[src/rtl/mem_stack_unit_pkg.sv]
// Shared memory-stage definitions: store-source encodings, read-tag layout and
// the datapath widths the control unit also relies on.
package mem_stack_unit_pkg;

    localparam int unsigned MEM_DATA_W = 16;
    localparam int unsigned MEM_PC_W   = 2 * MEM_DATA_W;
    localparam int unsigned CCR_W      = 3;

    typedef enum logic [1:0] {
        SEL_REG   = 2'b00,
        SEL_PC_HI = 2'b01,
        SEL_PC_LO = 2'b10,
        SEL_CCR   = 2'b11
    } mem_sel_e;

    // Attached to every performed read, consumed when mem_rdata returns.
    typedef struct packed {
        logic pop_pc1;
        logic pop_pc2;
        logic pop_ccr;
        logic plain;
    } read_tag_t;

endpackage

[src/rtl/mem_stack_unit_stack_pointer.sv]
// Downward-growing stack pointer: SP addresses the next free word, so a pop
// reads SP+1.
module stack_pointer #(
    parameter int unsigned ADDR_W  = 12,
    parameter int unsigned SP_INIT = 2**ADDR_W - 1
) (
    input  logic              clk,
    input  logic              rst,
    input  logic              push,
    input  logic              pop,
    output logic [ADDR_W-1:0] sp,
    output logic [ADDR_W-1:0] sp_inc,
    output logic              full,
    output logic              empty
);

    localparam logic [ADDR_W-1:0] SP_RST = ADDR_W'(SP_INIT);

    assign sp_inc = sp + ADDR_W'(1);
    assign full   = (sp == '0);
    assign empty  = (sp == SP_RST);

    always_ff @(posedge clk) begin
        if (!rst) begin
            sp <= SP_RST;
        end else if (push) begin
            sp <= sp - ADDR_W'(1);
        end else if (pop) begin
            sp <= sp_inc;
        end
    end

endmodule

[src/rtl/mem_stack_unit.sv]
// Memory-stage stack and data-access unit: drives the synchronous data memory
// and reassembles popped PC/CCR values for fetch and the flag register.
module mem_stack_unit
    import mem_stack_unit_pkg::*;
#(
    parameter int unsigned ADDR_W  = 12,
    parameter int unsigned DATA_W  = MEM_DATA_W,
    parameter int unsigned PC_W    = MEM_PC_W,
    parameter int unsigned SP_INIT = 2**ADDR_W - 1
) (
    input  logic              clk,
    input  logic              rst,
    input  logic              stack,
    input  logic              mem_rd,
    input  logic              mem_wr,
    input  logic [1:0]        mem_data_sel,
    input  logic              pop_pc1,
    input  logic              pop_pc2,
    input  logic              pop_ccr,
    input  logic [ADDR_W-1:0] alu_addr,
    input  logic [DATA_W-1:0] reg_data,
    input  logic [PC_W-1:0]   pc,
    input  logic [2:0]        ccr,
    input  logic [DATA_W-1:0] mem_rdata,
    output logic [ADDR_W-1:0] mem_addr,
    output logic [DATA_W-1:0] mem_wdata,
    output logic              mem_we,
    output logic              mem_re,
    output logic [DATA_W-1:0] load_data,
    output logic              load_valid,
    output logic [PC_W-1:0]   pc_restore,
    output logic              pc_restore_valid,
    output logic [2:0]        ccr_restore,
    output logic              ccr_restore_valid,
    output logic [ADDR_W-1:0] sp,
    output logic              stack_overflow,
    output logic              stack_underflow,
    output logic              access_error
);

    logic [ADDR_W-1:0] sp_inc;
    logic              sp_full;
    logic              sp_empty;
    logic              clash;
    logic              push_req;
    logic              pop_req;
    logic              push_ok;
    logic              pop_ok;
    logic              plain_wr;
    logic              plain_rd;
    logic              multi_tag;
    logic              half_pending;
    logic [DATA_W-1:0] lo_hold;
    logic [DATA_W-1:0] wr_src;
    read_tag_t         tag_d;
    read_tag_t         tag_q;

    assign clash     = mem_rd & mem_wr;
    assign push_req  = stack & mem_wr & ~mem_rd;
    assign pop_req   = stack & mem_rd & ~mem_wr;
    assign push_ok   = push_req & ~sp_full;
    assign pop_ok    = pop_req & ~sp_empty;
    assign plain_wr  = ~stack & mem_wr & ~mem_rd;
    assign plain_rd  = ~stack & mem_rd & ~mem_wr;
    assign multi_tag = (pop_pc1 & pop_pc2) | (pop_pc1 & pop_ccr) | (pop_pc2 & pop_ccr);

    stack_pointer #(
        .ADDR_W  (ADDR_W),
        .SP_INIT (SP_INIT)
    ) u_stack_pointer (
        .clk    (clk),
        .rst    (rst),
        .push   (push_ok),
        .pop    (pop_ok),
        .sp     (sp),
        .sp_inc (sp_inc),
        .full   (sp_full),
        .empty  (sp_empty)
    );

    always_comb begin
        wr_src = reg_data;
        case (mem_sel_e'(mem_data_sel))
            SEL_PC_HI: wr_src = pc[PC_W-1 -: DATA_W];
            SEL_PC_LO: wr_src = pc[DATA_W-1:0];
            SEL_CCR:   wr_src = {{(DATA_W-3){1'b0}}, ccr};
            default:   wr_src = reg_data;
        endcase
    end

    always_comb begin
        mem_we    = 1'b0;
        mem_re    = 1'b0;
        mem_addr  = '0;
        mem_wdata = '0;
        if (rst) begin
            mem_we    = push_ok | plain_wr;
            mem_re    = pop_ok | plain_rd;
            mem_addr  = stack ? (pop_req ? sp_inc : sp) : alu_addr;
            mem_wdata = wr_src;
        end
    end

    // A multi-tagged pop still reads but carries an empty tag so nothing is delivered.
    always_comb begin
        tag_d = '0;
        if (pop_ok && !multi_tag) begin
            tag_d.pop_pc1 = pop_pc1;
            tag_d.pop_pc2 = pop_pc2;
            tag_d.pop_ccr = pop_ccr;
            tag_d.plain   = ~(pop_pc1 | pop_pc2 | pop_ccr);
        end else if (plain_rd) begin
            tag_d.plain = 1'b1;
        end
    end

    always_ff @(posedge clk) begin
        if (!rst) begin
            tag_q           <= '0;
            half_pending    <= 1'b0;
            lo_hold         <= '0;
            stack_overflow  <= 1'b0;
            stack_underflow <= 1'b0;
            access_error    <= 1'b0;
        end else begin
            tag_q <= tag_d;
            if (tag_q.pop_pc2) begin
                lo_hold      <= mem_rdata;
                half_pending <= 1'b1;
            end else if (tag_q.pop_pc1) begin
                half_pending <= 1'b0;
            end
            if (push_req && sp_full) begin
                stack_overflow <= 1'b1;
            end
            if (pop_req && sp_empty) begin
                stack_underflow <= 1'b1;
            end
            if (clash || (pop_ok && multi_tag) || (tag_q.pop_pc1 && !half_pending)) begin
                access_error <= 1'b1;
            end
        end
    end

    assign load_data         = mem_rdata;
    assign load_valid        = tag_q.plain;
    assign ccr_restore       = mem_rdata[2:0];
    assign ccr_restore_valid = tag_q.pop_ccr;
    assign pc_restore        = {mem_rdata, lo_hold};
    assign pc_restore_valid  = tag_q.pop_pc1 & half_pending;

endmodule

[config.mk]
export PLATFORM = ihp-sg13g2
export DESIGN_NAME = mem_stack_unit
export DESIGN_NICKNAME = d
export VERILOG_FILES = /design/src/rtl/mem_stack_unit_pkg.sv /design/src/rtl/mem_stack_unit_stack_pointer.sv /design/src/rtl/mem_stack_unit.sv
export SDC_FILE = /design/constraint.sdc
export NUM_CORES = 1
export LEC_CHECK = 0
export ABC_CLOCK_PERIOD_IN_PS = 1550
export BUFFER_PORTS_ARGS = -buffer_cell sg13g2_buf_1
export CAP_MARGIN = 40
export CORE_MARGIN = 20
export CORE_UTILIZATION = 35
export CTS_BUF_LIST = sg13g2_buf_2
export DETAILED_ROUTE_END_ITERATION = 8
export PLACE_DENSITY = 0.63
export SYNTH_ARGS = -nofsm -noshare
export SYNTH_HDL_FRONTEND = slang
export SYNTH_SLANG_ARGS = --single-unit
[constraint.sdc]
create_clock -name clk -period 1.55 [get_ports clk]
set_clock_uncertainty 0.15 [all_clocks]
set_input_delay 0 -clock clk [delete_from_list [all_inputs] [get_ports clk]]
set_output_delay 0 -clock clk [all_outputs]
set_load 0.02 [all_outputs]
==> summary.json, run 1 <==
{
  "outcome": {"value": "finished, final reports clean"},
  "synth_top_area_share": {"value": 0.335},
  "hold_violations": {"value": 0},
  "critPathKind": {"value": "reg -> out"},
  "clk-insertion-delay-late": {"value": 0.25, "unit": "ns"},
  "tritoncts": {"value": "done"},
  "place.port_buffers": {"value": 187},
  "final_util": {"value": 0.518},
  "r2r.worst_path.cells": {"value": 6},
  "ir_drop": {"value": 5.28, "unit": "mV"},
  "finalMaxSlewViolations": {"value": 0},
  "critical_path_peak_fanout": {"value": 7},
  "antenna_violating_nets_left": {"value": 0},
  "worstHoldStart": {"value": "mem_wr"},
  "cts-htree-levels": {"value": 3},
  "tapCellCount": {"value": 0},
  "die_area": {"value": 26500, "unit": "sq um"},
  "core": {"value": 14300, "unit": "sq um"},
  "finalCriticalPeriod": {"value": 1.49, "unit": "ns"},
  "cp_data_required_time": {"value": 1.40, "unit": "ns"},
  "slew_headroom": {"value": 0.886},
  "route.layer.metal2.wl": {"value": 7660, "unit": "um"},
  "grt_start_max_net_pins": {"value": 9},
  "yosys_most_used_dff": {"value": "sg13g2_dfrbpq_1"},
  "routed_wire_length_per_instance": {"value": 25.3, "unit": "um"},
  "timing_endpoint_of_the_critical_path": {"value": "mem_addr[10]"},
  "syn_area_per_cell": {"value": 13.3, "unit": "sq um"},
  "crit-reg2reg-capture": {"value": "u_stack_pointer.sp[5]$_SDFFE_PN1P_"},
  "n_antenna_cell": {"value": 0},
  "layout-drive-gt1-share": {"value": 0.0648},
  "detail_route.first_pass.iterations": {"value": 4},
  "cp-startpoint": {"value": "u_stack_pointer.sp[3]$_SDFFE_PN1P_"},
  "violation_count_after_the_first_detailed_route_iteration": {"value": 193},
  "dp_cells": {"value": 598},
  "clkTransAtPathRegs": {"value": 0.07, "unit": "ns"},
  "drc": {"value": 0},
  "max_ffs_per_register": {"value": 16},
  "numCtsBuffers": {"value": 9},
  "setup_total_negative_slack": {"value": 0, "unit": "ns"},
  "ctsLongestPathBuffers": {"value": 2},
  "cp-end-kind": {"value": "output port"},
  "synth_sequential_area_ratio": {"value": 0.335},
  "max-cap-violations": {"value": 0},
  "effective_utilization_at_floorplan": {"value": 0.367},
  "hold-worst-slack": {"value": 0.0257, "unit": "ns"},
  "power_leakage": {"value": 464, "unit": "nW"},
  "grt_use_total": {"value": 0.0813},
  "total_routed_length": {"value": 16800, "unit": "um"},
  "finalWorstSetupSlack": {"value": 0.0637, "unit": "ns"},
  "avgViaCountPerCell": {"value": 5.39},
  "reg2reg_setup_slack": {"value": 0.09, "unit": "ns"},
  "floorplan_die_width": {"value": 163, "unit": "um"},
  "dr_wl_metal4": {"value": 690, "unit": "um"},
  "synth_top_area_cell": {"value": "sg13g2_dfrbpq_1"},
  "synthesis.area": {"value": 5270, "unit": "sq um"},
  "global_route.overflow_total": {"value": 0},
  "synthTopCellsByArea": {"value": "sg13g2_dfrbpq_1 (33%), sg13g2_buf_1 (7.4%), sg13g2_a21oi_1 (6.2%)"},
  "pre_cts_ws": {"value": 0.0747, "unit": "ns"},
  "netlist-cell-type-count": {"value": 33},
  "setup_viol_count_final": {"value": 0},
  "first_global_vias": {"value": 3652},
  "worstMarginPinSlew": {"value": 0.285, "unit": "ns"},
  "vias": {"value": 3577},
  "layoutNonFillerInstCount": {"value": 664},
  "grt_pass1_wl": {"value": 24300, "unit": "um"},
  "crit-reg2reg-launch": {"value": "u_stack_pointer.sp[2]$_SDFFE_PN1P_"},
  "top_regs": {"value": "lo_hold x16, u_stack_pointer.sp x12, tag_q x2"},
  "flow.area_growth_from_synthesis": {"value": 41.2, "unit": "%"},
  "fin_nets": {"value": 751},
  "clock-root-buffer": {"value": "sg13g2_buf_2"},
  "yosys_register_bits": {"value": 36},
  "post-synth-top-count-cell": {"value": "sg13g2_buf_1"},
  "holdCritPathClass": {"value": "in -> reg"},
  "fmaxAchievable": {"value": 673, "unit": "MHz"},
  "drv_fanout": {"value": 0},
  "cts.sink_count": {"value": 36},
  "num_io_pins": {"value": 188},
  "power-per-cell-area": {"value": 329, "unit": "nW/um^2"},
  "top_cell_types_by_occurrence_after_synthesis": {"value": "sg13g2_buf_1 (54), sg13g2_nor2_1 (41), sg13g2_a21oi_1 (36), sg13g2_dfrbpq_1 (36), sg13g2_nand2_1 (34)"},
  "gpl_congestion": {"value": 0.630},
  "rows": {"value": 31},
  "die_height": {"value": 163, "unit": "um"},
  "top_register": {"value": "lo_hold"},
  "dpl.hpwl": {"value": 13500, "unit": "um"},
  "finalCritPeriodShare": {"value": 0.959},
  "postSynthCellCount": {"value": 396},
  "startpoint_type": {"value": "flip-flop"},
  "synth-warning-count": {"value": 1},
  "cp.arrival": {"value": 1.34, "unit": "ns"},
  "wire_length_on_metal3": {"value": 8430, "unit": "um"},
  "antenna_found_initial": {"value": 0}
}
worst min path at each step:
stage	slack (ns)	depth (start not counted)	end
floorplan	-0.09	1	tag_q[2]$_SDFF_PN0_
global placement	0.03	2	tag_q[3]$_SDFF_PN0_
detailed placement	0.03	2	pc_restore[28]
CTS	0.003	5	u_stack_pointer.sp[7]$_SDFFE_PN1P_
global route	0.03	5	u_stack_pointer.sp[7]$_SDFFE_PN1P_
finish	0.03	5	u_stack_pointer.sp[7]$_SDFFE_PN1P_
kinds of logic (layout without fill, tap and decap cells):
family                 count (synthesis)  count (layout)  share of synthesized area
AO/OA/AOI/OAI                         71              71                      0.130
XOR/XNOR                              12              12                     0.0331
buffers and inverters                 78             311                      0.119
flip-flops                            36              36                      0.335
multiplexers                          21              21                     0.0837
other                                  1              36                    0.00138
AND/OR/NAND/NOR                      177             177                      0.298
critical path: stages (launching register included):
cell and delay [ns]:
sg13g2_dfrbpq_2 0.25, sg13g2_and4_1 0.19, sg13g2_nand4_1 0.23, sg13g2_nor2_1 0.11
sg13g2_xnor2_1 0.11, sg13g2_a21oi_1 0.07, sg13g2_buf_2 0.12
through the flow:
step	power, mW	area [sq um]
3_3_place_gp	1.94	6650
4_1_cts	2.37	7210
6_report	2.45	7440
5_1_grt	2.57	7440
2_1_floorplan	1.76	5520
3_5_place_dp	1.95	6650
where the power goes:
group / total [mW] / switching [mW] / internal (mW)
Combinational: 0.806 / 0.452 / 0.354
Clock: 0.352 / 0.230 / 0.122
Sequential: 1.29 / 0.0294 / 1.26
Total: 2.45 / 0.711 / 1.74
repair_timing:
item                                    in CTS  in global routing
pin swaps                                    3                  9
gates resized for setup                      2                 26
hold endpoints to repair                    26                  0
cloned                                       0                  0
setup buffers                                9                 22
hold buffers                                23                  0
endpoints found under the setup margin       7                 15
layout make-up:
cell class	count	area (sq um)
Multi-Input combinational cell	281	2920
Fill cell	866	6910
Inverter	15	83.5
Clock inverter	4	21.8
Clock buffer	9	81.6
Sequential cell	36	1780
Tie cell	36	261
Timing Repair Buffer	283	2280
placed cells by master, fill, tap and decap left out:
cell type / Yosys / routed
sg13g2_inv_1: 15 / 18
sg13g2_nor2b_1: 6 / 5
sg13g2_or2_1: 1 / 1
sg13g2_and4_1: 4 / 4
sg13g2_dlygate4sd3_1: 0 / 23
sg13g2_a221oi_1: 1 / 1
sg13g2_a21oi_2: 0 / 2
sg13g2_xnor2_1: 9 / 9
sg13g2_o21ai_1: 14 / 14
sg13g2_buf_2: 3 / 21
sg13g2_dfrbpq_2: 0 / 10
sg13g2_and2_2: 0 / 1
sg13g2_nor2b_2: 0 / 1
sg13g2_mux2_1: 18 / 18
sg13g2_nor4_2: 1 / 1
sg13g2_dfrbpq_1: 36 / 26
sg13g2_nor2_2: 1 / 2
sg13g2_nor2_1: 41 / 40
sg13g2_nand3_1: 9 / 9
sg13g2_a21o_1: 1 / 1
sg13g2_a22oi_1: 19 / 19
sg13g2_mux4_1: 3 / 3
sg13g2_nand2b_1: 22 / 22
sg13g2_and3_1: 4 / 4
sg13g2_or4_1: 1 / 1
sg13g2_xor2_1: 3 / 3
sg13g2_nand4_1: 12 / 12
sg13g2_nand3b_1: 2 / 2
sg13g2_tiehi: 1 / 36
sg13g2_buf_1: 54 / 248
sg13g2_nand2_1: 34 / 34
sg13g2_a21oi_1: 36 / 34
sg13g2_nor3_2: 0 / 4
sg13g2_nor4_1: 4 / 4
sg13g2_nor3_1: 21 / 17
sg13g2_and2_1: 12 / 11
sg13g2_inv_2: 0 / 1
sg13g2_or3_1: 2 / 2
layer usage:
| metal | vias to the layer above | part of all wire | global-route usage |
|---|---|---|---|
| Metal1 | 1856 | - | - |
| Metal2 | 1617 | 0.46 | 0.188 |
| Metal3 | 102 | 0.50 | 0.142 |
| Metal4 | 2 | 0.041 | 0.000347 |
| Metal5 | - | 0 | 0 |
(Power assumes the default switching activity.)
==> run 2, diff against run 1 <==
--- a/config.mk
+++ b/config.mk
@@ -12,7 +12,8 @@
 export CORE_UTILIZATION = 35
 export CTS_BUF_LIST = sg13g2_buf_2
 export DETAILED_ROUTE_END_ITERATION = 8
-export PLACE_DENSITY = 0.63
+export PLACE_DENSITY = 0.62
 export SYNTH_ARGS = -nofsm -noshare
 export SYNTH_HDL_FRONTEND = slang
+export SYNTH_HIERARCHICAL = 1
 export SYNTH_SLANG_ARGS = --single-unit
==> run 2 against run 1 <==
The run now ends with setup timing unresolved; clock power increased by 6.5%; utilization fell by 0.55 points; design area increased by 3.7%; synthesized cell count down 11%; global-route usage is 0.67 points lower; via count is 12% lower; register-to-register slack got worse by 0.24 ns; area after synthesis grew 3.5%; wire length decreased by 7.5%; hold slack better by 0.078 ns.
==> summary.json, run 2 <==
{
  "synthesis.area": {"value": 5450, "unit": "sq um", "change": "+3.5%"},
  "grt_start_max_net_pins": {"value": 9, "change": "unchanged"},
  "dp_cells": {"value": 568, "change": "-5.0%"},
  "dpl.hpwl": {"value": 12400, "unit": "um", "change": "-7.9%"},
  "avgViaCountPerCell": {"value": 4.98, "change": "-7.5%"},
  "critical_path_peak_fanout": {"value": 7, "change": "unchanged"},
  "synth_sequential_area_ratio": {"value": 0.324, "change": "-0.0114"},
  "drv_fanout": {"value": 0, "change": "unchanged"},
  "yosys_most_used_dff": {"value": "sg13g2_dfrbpq_1"},
  "clkTransAtPathRegs": {"value": 0.06, "unit": "ns", "change": "about the same"},
  "fmaxAchievable": {"value": 589, "unit": "MHz", "change": "-13%"},
  "power-per-cell-area": {"value": 363, "unit": "nW/um^2", "change": "+10%"},
  "cpMaxStageDelayCell": {"value": "sg13g2_dfrbpq_2"},
  "antenna_violating_nets_left": {"value": 0, "change": "unchanged"},
  "sequentialPowerShare": {"value": 0.462, "change": "-0.065"},
  "failed_checks": {"value": "setup timing"},
  "fin_nets": {"value": 719, "change": "-4.3%"},
  "holdCritPathClass": {"value": "in -> out"},
  "tapCellCount": {"value": 0, "change": "unchanged"},
  "cp.arrival": {"value": 1.68, "unit": "ns", "change": "+0.34 ns"},
  "startpoint_type": {"value": "flip-flop"},
  "critPathKind": {"value": "reg -> reg"},
  "layout_common_cells": {"value": "sg13g2_buf_1 (241), sg13g2_mux2_1 (45), sg13g2_tiehi (36), sg13g2_dfrbpq_1 (31), sg13g2_buf_2 (28)"},
  "max_ffs_per_register": {"value": 16, "change": "unchanged"},
  "setup_total_negative_slack": {"value": -1.28, "unit": "ns", "change": "-1.28 ns"},
  "p_switching": {"value": 0.805, "unit": "mW", "change": "+13%"},
  "netlist-cell-type-count": {"value": 36, "change": "+9.1%"},
  "tritoncts": {"value": "done"},
  "violation_count_after_the_first_detailed_route_iteration": {"value": 122, "change": "-37%"},
  "num_io_pins": {"value": 188, "change": "unchanged"},
  "crit_path_max_incr_delay": {"value": 0.21, "unit": "ns", "change": "-0.04 ns"},
  "n_antenna_cell": {"value": 0, "change": "unchanged"},
  "finalMaxSlewViolations": {"value": 0, "change": "unchanged"},
  "ctsLongestPathBuffers": {"value": 2, "change": "unchanged"},
  "worstMarginPinSlew": {"value": 0.256, "unit": "ns", "change": "-0.0292 ns"},
  "grt_use_total": {"value": 0.0747, "change": "-0.00665"},
  "cp_data_required_time": {"value": 1.53, "unit": "ns", "change": "+0.13 ns"},
  "detail_route.first_pass.iterations": {"value": 4, "change": "unchanged"},
  "share_clk_of_total_power": {"value": 0.134, "change": "-0.010"},
  "clk-insertion-delay-late": {"value": 0.25, "unit": "ns", "change": "about the same"},
  "top_cell_types_by_occurrence_after_synthesis": {"value": "sg13g2_buf_1 (45), sg13g2_mux2_1 (45), sg13g2_dfrbpq_1 (36)"},
  "gpl_congestion": {"value": 0.535, "change": "-15%"},
  "finalCritPeriodShare": {"value": 1.10, "change": "+0.137"},
  "total_routed_length": {"value": 15500, "unit": "um", "change": "-7.5%"},
  "drc": {"value": 0, "change": "unchanged"},
  "postSynthCellCount": {"value": 354, "change": "-11%"},
  "top_register": {"value": "lo_hold"},
  "setup_viol_count_final": {"value": 14, "change": "+14"},
  "most_common_cell_after_layout_fill_and_taps_aside": {"value": "sg13g2_buf_1"},
  "effective_utilization_at_floorplan": {"value": 0.363, "change": "-0.00466"},
  "cp-end-kind": {"value": "flip-flop"},
  "power.share.switching": {"value": 0.288, "change": "-0.00257"},
  "postPlaceCellArea": {"value": 6780, "unit": "sq um", "change": "+2.0%"},
  "comb_power_share": {"value": 0.404, "change": "+0.075"},
  "die_area": {"value": 27200, "unit": "sq um", "change": "+2.6%"},
  "numCtsBuffers": {"value": 9, "change": "unchanged"},
  "grt_setup_unrepaired": {"value": "yes"},
  "power_leakage": {"value": 495, "unit": "nW", "change": "+6.8%"},
  "die_height": {"value": 165, "unit": "um", "change": "+1.3%"},
  "floorplan_die_width": {"value": 165, "unit": "um", "change": "+1.3%"},
  "final_util": {"value": 0.513, "change": "-0.00550"},
  "synth_top_area_cell": {"value": "sg13g2_dfrbpq_1"},
  "syn_area_per_cell": {"value": 15.4, "unit": "sq um", "change": "+16%"},
  "hold_violations": {"value": 0, "change": "unchanged"},
  "finalCriticalPeriod": {"value": 1.70, "unit": "ns", "change": "+0.213 ns"},
  "hold-worst-slack": {"value": 0.104, "unit": "ns", "change": "+0.0782 ns"},
  "power_report.internal_total": {"value": 1.99, "unit": "mW", "change": "+15%"},
  "yosys_register_bits": {"value": 36, "change": "unchanged"},
  "first_global_vias": {"value": 3248, "change": "-11%"},
  "ir_drop": {"value": 6.11, "unit": "mV", "change": "+16%"},
  "synth-warning-count": {"value": 4, "change": "+3"},
  "totalPowerFinal": {"value": 2.80, "unit": "mW", "change": "+14%"},
  "vias": {"value": 3164, "change": "-12%"},
  "top_regs": {"value": "lo_hold x16, u_stack_pointer/sp x12, tag_q x2"},
  "flow.area_growth_from_synthesis": {"value": 41.5, "unit": "%"},
  "grt_pass1_wl": {"value": 22600, "unit": "um", "change": "-7.2%"},
  "list_of_cells_traversed_by_the_critical_path": {"value": "nand3_1 -> nor4_2 -> nand4_1 -> buf_2 -> nor2_2 -> nor3_2 -> nor2b_2 -> buf_2 -> a22oi_1 -> xor2_1 -> nand2_1"},
  "cpMostUsedCell": {"value": "sg13g2_buf_2"},
  "timing.critical_path.max_delay_family": {"value": "simple AND/OR/NAND/NOR gates"},
  "antenna_found_initial": {"value": 0, "change": "unchanged"},
  "clock-root-buffer": {"value": "sg13g2_buf_2"},
  "slew_headroom": {"value": 0.898, "change": "+0.0116"},
  "max-cap-violations": {"value": 0, "change": "unchanged"},
  "layout-drive-gt1-share": {"value": 0.124, "change": "+0.0597"},
  "path_buf_inv": {"value": 2, "change": "+1"},
  "core": {"value": 15000, "unit": "sq um", "change": "+4.8%"},
  "cts-htree-levels": {"value": 3, "change": "unchanged"},
  "global_route.overflow_total": {"value": 0, "change": "unchanged"},
  "layoutNonFillerInstCount": {"value": 635, "change": "-4.4%"},
  "rows": {"value": 32, "change": "+3.2%"},
  "routed_wire_length_per_instance": {"value": 24.5, "unit": "um", "change": "-3.2%"},
  "cts.sink_count": {"value": 36, "change": "unchanged"},
  "stdcell_area": {"value": 7710, "unit": "sq um", "change": "+3.7%"},
  "synth_top_area_share": {"value": 0.324, "change": "-0.0114"},
  "synthTopCellsByArea": {"value": "sg13g2_dfrbpq_1 (32%), sg13g2_mux2_1 (15%), sg13g2_buf_1 (6.0%)"},
  "outcome": {"value": "complete, but fails checks"},
  "pre_cts_ws": {"value": -0.0892, "unit": "ns", "change": "-0.164 ns"},
  "finalWorstSetupSlack": {"value": -0.149, "unit": "ns", "change": "-0.213 ns"},
  "place.port_buffers": {"value": 187, "change": "unchanged"}
}
-- run 2: cell count changes in the layout (fill, tap and decap cells not counted), moves of 8 or more --
| cell | before | now |
|---|---|---|
| sg13g2_mux2_1 | 18 | 45 |
| sg13g2_buf_8 | 0 | 8 |
| sg13g2_nor3_1 | 17 | 2 |
| sg13g2_nor2b_1 | 5 | 15 |
| sg13g2_a21oi_1 | 34 | 5 |
| sg13g2_nand2b_1 | 22 | 5 |
| sg13g2_nor2_2 | 2 | 22 |
| sg13g2_nor2_1 | 40 | 12 |
| sg13g2_nand4_1 | 12 | 3 |
| sg13g2_nand2_1 | 34 | 18 |
| sg13g2_and2_1 | 11 | 25 |
-- run 2: layer usage --
| metal | vias up | GRT usage | part of all wire | wire, um |
|---|---|---|---|---|
| Metal3 | 46 | 0.107 | 0.41 | 6360 |
| Metal1 | 1715 | - | - | - |
| Metal5 | - | 0 | 0 | 0 |
| Metal4 | 0 | 0 | 0.017 | 271 |
| Metal2 | 1403 | 0.203 | 0.57 | 8900 |
-- run 2: final timing paths --
kind,start,endpoint,slack [ns],cells after the start
max,u_stack_pointer/sp[1]$_SDFFE_PN1P_,u_stack_pointer/sp[3]$_SDFFE_PN1P_,-0.15,11
min,alu_addr[4],mem_addr[4],0.10,4
min reg2reg,stack_underflow$_SDFFE_PN0P_,stack_underflow$_SDFFE_PN0P_,0.14,2
max reg2reg,u_stack_pointer/sp[1]$_SDFFE_PN1P_,u_stack_pointer/sp[3]$_SDFFE_PN1P_,-0.15,11
-- run 2: cells by family after synthesis --
kind of cell | count (synthesis) | synth area share
multiplexers | 51 | 0.182
AND/OR/NAND/NOR | 129 | 0.227
flip-flops | 36 | 0.324
buffers and inverters | 75 | 0.140
AO/OA/AOI/OAI | 45 | 0.0824
XOR/XNOR | 16 | 0.0426
other | 2 | 0.00266
-- run 2: cell type report --
class                           instances  area (sq um)
Tie cell                               36           261
Sequential cell                        36          1770
Fill cell                             926          7320
Timing Repair Buffer                  291          2510
Clock buffer                           12           109
Inverter                               15          88.9
Clock inverter                          4          21.8
Multi-Input combinational cell        241          2950
-- run 2: worst reg2reg max path, delay by kind of cell (launching register included) --
family	cells	stage delay, ns
compound gates	1	0.08
simple gates	7	0.77
buf+inv	2	0.23
flops	1	0.21
xor+xnor	1	0.14
-- run 2: repair_timing --
item / in CTS / in global routing
setup buffers: 20 / 10
gates resized for setup: 16 / 23
hold buffers: 26 / 0
setup endpoints to repair: 19 / 27
endpoints found under the hold margin: 24 / 0
pin swaps: 22 / 10
-- run 2: power by group through the flow --
| stage | clock, mW | sequential, mW | combinational (mW) |
|---|---|---|---|
| after floorplan | 0 | 1.35 | 0.654 |
| after global placement | 0 | 1.31 | 0.895 |
| after detailed placement | 0 | 1.32 | 0.905 |
| after CTS | 0.394 | 1.29 | 1.05 |
| after global routing | 0.439 | 1.29 | 1.23 |
| final | 0.375 | 1.29 | 1.13 |
==> run 3, diff against run 2 <==
--- a/config.mk
+++ b/config.mk
@@ -5,14 +5,14 @@
 export SDC_FILE = /design/constraint.sdc
 export NUM_CORES = 1
 export LEC_CHECK = 0
-export ABC_CLOCK_PERIOD_IN_PS = 1550
+export ABC_CLOCK_PERIOD_IN_PS = 1500
 export BUFFER_PORTS_ARGS = -buffer_cell sg13g2_buf_1
 export CAP_MARGIN = 40
 export CORE_MARGIN = 20
-export CORE_UTILIZATION = 35
+export CORE_UTILIZATION = 41
 export CTS_BUF_LIST = sg13g2_buf_2
 export DETAILED_ROUTE_END_ITERATION = 8
-export PLACE_DENSITY = 0.62
+export PLACE_DENSITY = 0.75
 export SYNTH_ARGS = -nofsm -noshare
 export SYNTH_HDL_FRONTEND = slang
 export SYNTH_HIERARCHICAL = 1
==> constraint.sdc (replaced) <==
create_clock -name clk -period 1.5 [get_ports clk]
set_clock_uncertainty 0.15 [all_clocks]
set_input_delay 0 -clock clk [delete_from_list [all_inputs] [get_ports clk]]
set_output_delay 0 -clock clk [all_outputs]
set_load 0.02 [all_outputs]
==> run 3 against run 2 <==
The run still ends with setup timing unresolved; worst setup slack worse by 0.10 ns; via count is 3.5% higher; sequential power is 3% higher; non-clock buffer count stayed put; global-route usage is 0.94 points higher; cell count stayed put; combinational power is 8% higher; first-iteration DRC count is 39% higher; count of clock-buffer cells in the layout stayed put; sequential share of layout area is 0.059 points lower.
==> summary.json, run 3 (synthesized netlist as in run 2, its figures left out) <==
{
  "first_global_vias": {"value": 3190, "change": "-1.8%"},
  "r2r.worst_path.cells": {"value": 11, "change": "unchanged"},
  "cp-startpoint": {"value": "u_stack_pointer/sp[0]$_SDFFE_PN1P_"},
  "tritoncts": {"value": "done"},
  "finalCritPeriodShare": {"value": 1.17, "change": "+0.0730"},
  "layout-drive-gt1-share": {"value": 0.129, "change": "+0.00472"},
  "critical_path_peak_fanout": {"value": 8, "change": "+1"},
  "worstMarginPinSlew": {"value": 0.278, "unit": "ns", "change": "+0.0216 ns"},
  "cpMostUsedCell": {"value": "sg13g2_buf_2"},
  "postPlaceCellArea": {"value": 6830, "unit": "sq um", "change": "+0.70%"},
  "detail_route.first_pass.iterations": {"value": 4, "change": "unchanged"},
  "hold_violations": {"value": 0, "change": "unchanged"},
  "drc": {"value": 0, "change": "unchanged"},
  "die_height": {"value": 155, "unit": "um", "change": "-5.8%"},
  "top_regs": {"value": "lo_hold x16, u_stack_pointer/sp x12, tag_q x2"},
  "cpMaxStageDelayCell": {"value": "sg13g2_dfrbpq_2"},
  "failed_checks": {"value": "setup timing"},
  "effective_utilization_at_floorplan": {"value": 0.434, "change": "+0.0710"},
  "dpl.hpwl": {"value": 12400, "unit": "um", "change": "+0.24%"},
  "slew_headroom": {"value": 0.889, "change": "-0.00861"},
  "antenna_violating_nets_left": {"value": 0, "change": "unchanged"},
  "grt_pass1_wl": {"value": 22600, "unit": "um", "change": "+0.13%"},
  "cts.sink_count": {"value": 36, "change": "unchanged"},
  "die_area": {"value": 24100, "unit": "sq um", "change": "-11%"},
  "cts-htree-levels": {"value": 3, "change": "unchanged"},
  "total_routed_length": {"value": 15900, "unit": "um", "change": "+2.7%"},
  "clk-insertion-delay-late": {"value": 0.26, "unit": "ns", "change": "about the same"},
  "outcome": {"value": "complete, but fails checks"},
  "cp_data_required_time": {"value": 1.49, "unit": "ns", "change": "-0.04 ns"},
  "core": {"value": 12600, "unit": "sq um", "change": "-16%"},
  "worstHoldStart": {"value": "stack"},
  "wire_length_on_metal3": {"value": 6350, "unit": "um", "change": "about the same"},
  "top_register": {"value": "lo_hold"},
  "crit-reg2reg-launch": {"value": "u_stack_pointer/sp[0]$_SDFFE_PN1P_"},
  "clkTransAtPathRegs": {"value": 0.08, "unit": "ns", "change": "+0.02 ns"},
  "finalMaxSlewViolations": {"value": 0, "change": "unchanged"},
  "ff_latch_area": {"value": 1770, "unit": "sq um", "change": "unchanged"},
  "antenna_found_initial": {"value": 0, "change": "unchanged"},
  "num_io_pins": {"value": 188, "change": "unchanged"},
  "violation_count_after_the_first_detailed_route_iteration": {"value": 169, "change": "+39%"},
  "n_antenna_cell": {"value": 0, "change": "unchanged"},
  "power_leakage": {"value": 350, "unit": "nW", "change": "-29%"},
  "layoutNonFillerInstCount": {"value": 635, "change": "unchanged"},
  "place.port_buffers": {"value": 187, "change": "unchanged"},
  "dp_cells": {"value": 572, "change": "+0.70%"},
  "setup_viol_count_final": {"value": 17, "change": "+3"},
  "worstHoldPathCells": {"value": 7, "change": "+3"},
  "avgViaCountPerCell": {"value": 5.16, "change": "+3.5%"},
  "cp.arrival": {"value": 1.74, "unit": "ns", "change": "+0.06 ns"},
  "reg2reg_setup_slack": {"value": -0.25, "unit": "ns", "change": "-0.10 ns"},
  "fin_nets": {"value": 719, "change": "unchanged"},
  "max_ffs_per_register": {"value": 16, "change": "unchanged"},
  "numCtsBuffers": {"value": 9, "change": "unchanged"},
  "tapCellCount": {"value": 0, "change": "unchanged"},
  "min_delay_worst_endpoint": {"value": "tag_q[2]$_SDFF_PN0_"},
  "dr_wl_metal4": {"value": 449, "unit": "um", "change": "+66%"},
  "ctsLongestPathBuffers": {"value": 2, "change": "unchanged"},
  "grt_setup_unrepaired": {"value": "yes"},
  "most_common_cell_after_layout_fill_and_taps_aside": {"value": "sg13g2_buf_1"},
  "gpl_congestion": {"value": 0.584, "change": "+9.1%"},
  "crit_path_max_incr_delay": {"value": 0.20, "unit": "ns", "change": "about the same"},
  "route.layer.metal2.wl": {"value": 9130, "unit": "um", "change": "+2.5%"},
  "max-cap-violations": {"value": 0, "change": "unchanged"},
  "list_of_cells_traversed_by_the_critical_path": {"value": "nand3_1 -> nor4_2 -> nand4_1 -> buf_1 -> nor2_2 -> nor3_2 -> nor2b_2 -> buf_2 -> buf_2 -> a21oi_2 -> mux2_1"},
  "power-per-cell-area": {"value": 382, "unit": "nW/um^2", "change": "+5.3%"},
  "layout_common_cells": {"value": "sg13g2_buf_1 (239), sg13g2_mux2_1 (45), sg13g2_tiehi (36), sg13g2_dfrbpq_1 (31), sg13g2_buf_2 (27)"},
  "finalCriticalPeriod": {"value": 1.75, "unit": "ns", "change": "+0.0546 ns"},
  "fillCellCount": {"value": 689, "change": "-26%"},
  "global_route.overflow_total": {"value": 0, "change": "unchanged"},
  "ir_drop": {"value": 5.47, "unit": "mV", "change": "-11%"},
  "stdcell_area": {"value": 7730, "unit": "sq um", "change": "+0.26%"},
  "floorplan_die_width": {"value": 155, "unit": "um", "change": "-5.8%"},
  "grt_use_total": {"value": 0.0841, "change": "+0.00943"},
  "routed_wire_length_per_instance": {"value": 25.1, "unit": "um", "change": "+2.7%"},
  "critPathKind": {"value": "reg -> reg"},
  "drv_fanout": {"value": 0, "change": "unchanged"},
  "vias": {"value": 3275, "change": "+3.5%"},
  "cp-end-kind": {"value": "flip-flop"},
  "rows": {"value": 29, "change": "-9.4%"},
  "area_of_combinational_cells_with_multiple_inputs": {"value": 2940, "unit": "sq um", "change": "-0.25%"},
  "finalWorstSetupSlack": {"value": -0.254, "unit": "ns", "change": "-0.105 ns"},
  "grt_start_max_net_pins": {"value": 9, "change": "unchanged"},
  "flow.area_growth_from_synthesis": {"value": 41.8, "unit": "%"},
  "crit-reg2reg-capture": {"value": "u_stack_pointer/sp[6]$_SDFFE_PN1P_"},
  "fmaxAchievable": {"value": 570, "unit": "MHz", "change": "-3.1%"},
  "clock-root-buffer": {"value": "sg13g2_buf_2"},
  "holdCritPathClass": {"value": "in -> reg"},
  "startpoint_type": {"value": "flip-flop"}
}
==> run 3: cell count changes in the layout (fill, tap and decap cells not counted), sizes merged <==
cell	before	now
buf	277	278
dlygate4sd3	26	25
==> run 3: area by class of cell <==
cell class              instances  share of cell area
clock buffers                  12              0.0141
clock inverters                 4             0.00282
inverters                      15              0.0115
multi-input cells             241               0.381
flip-flops and latches         36               0.229
tie cells                      36              0.0338
repair buffers                291               0.328
==> run 3: worst max-delay path, delay by kind of cell (launching register included) <==
kind / cells / cell delay (ns)
AO/OA/AOI/OAI: 1 / 0.07
buffers and inverters: 3 / 0.33
AND/OR/NAND/NOR: 6 / 0.75
flip-flops: 1 / 0.20
multiplexers: 1 / 0.16
==> run 3: timing repair <==
action	CTS	global route
setup buffers	16	16
endpoints found under the hold margin	24	0
pin swaps	18	21
hold buffers	25	0
gates resized for setup	25	21
endpoints found under the setup margin	20	32
==> run 3: power by group <==
part | internal (mW) | switching, mW
clock network | 0.164 | 0.233
registers | 1.32 | 0.0182
logic | 0.621 | 0.603
total | 2.10 | 0.854
==> run 3: per-stage QoR <==
| step | power [mW] | worst slack, ns | setup TNS [ns] | utilization | hold WS [ns] |
|---|---|---|---|---|---|
| 3_3_place_gp | 2.28 | -0.0317 | -0.150 | 0.543 | 0.0288 |
| 5_1_grt | 3.11 | -0.336 | -4.98 | 0.615 | 0.0881 |
| 2_1_floorplan | 2.07 | -0.412 | -3.83 | - | -0.0906 |
| 6_report | 2.95 | -0.254 | -2.78 | 0.615 | 0.0931 |
| 3_5_place_dp | 2.30 | -0.114 | -0.924 | 0.543 | 0.0319 |
| 4_1_cts | 2.93 | -0.132 | -1.88 | 0.605 | 0.112 |
==> run 3: layer usage <==
metal	vias to the layer above	track usage	part of all wire
Metal3	79	0.118	0.40
Metal1	1718	-	-
Metal5	-	0	0.0011
Metal4	2	0	0.028
Metal2	1476	0.232	0.57
==> run 3: worst max path at each step <==
stage	slack, ns	cells after the start	endpoint
after floorplan	-0.41	11	u_stack_pointer/sp[10]$_SDFFE_PN1P_
after global placement	-0.03	10	u_stack_pointer/sp[4]$_SDFFE_PN1P_
final	-0.25	11	u_stack_pointer/sp[6]$_SDFFE_PN1P_
after global routing	-0.34	11	u_stack_pointer/sp[6]$_SDFFE_PN1P_
after CTS	-0.13	11	u_stack_pointer/sp[2]$_SDFFE_PN1P_
after detailed placement	-0.11	10	u_stack_pointer/sp[4]$_SDFFE_PN1P_
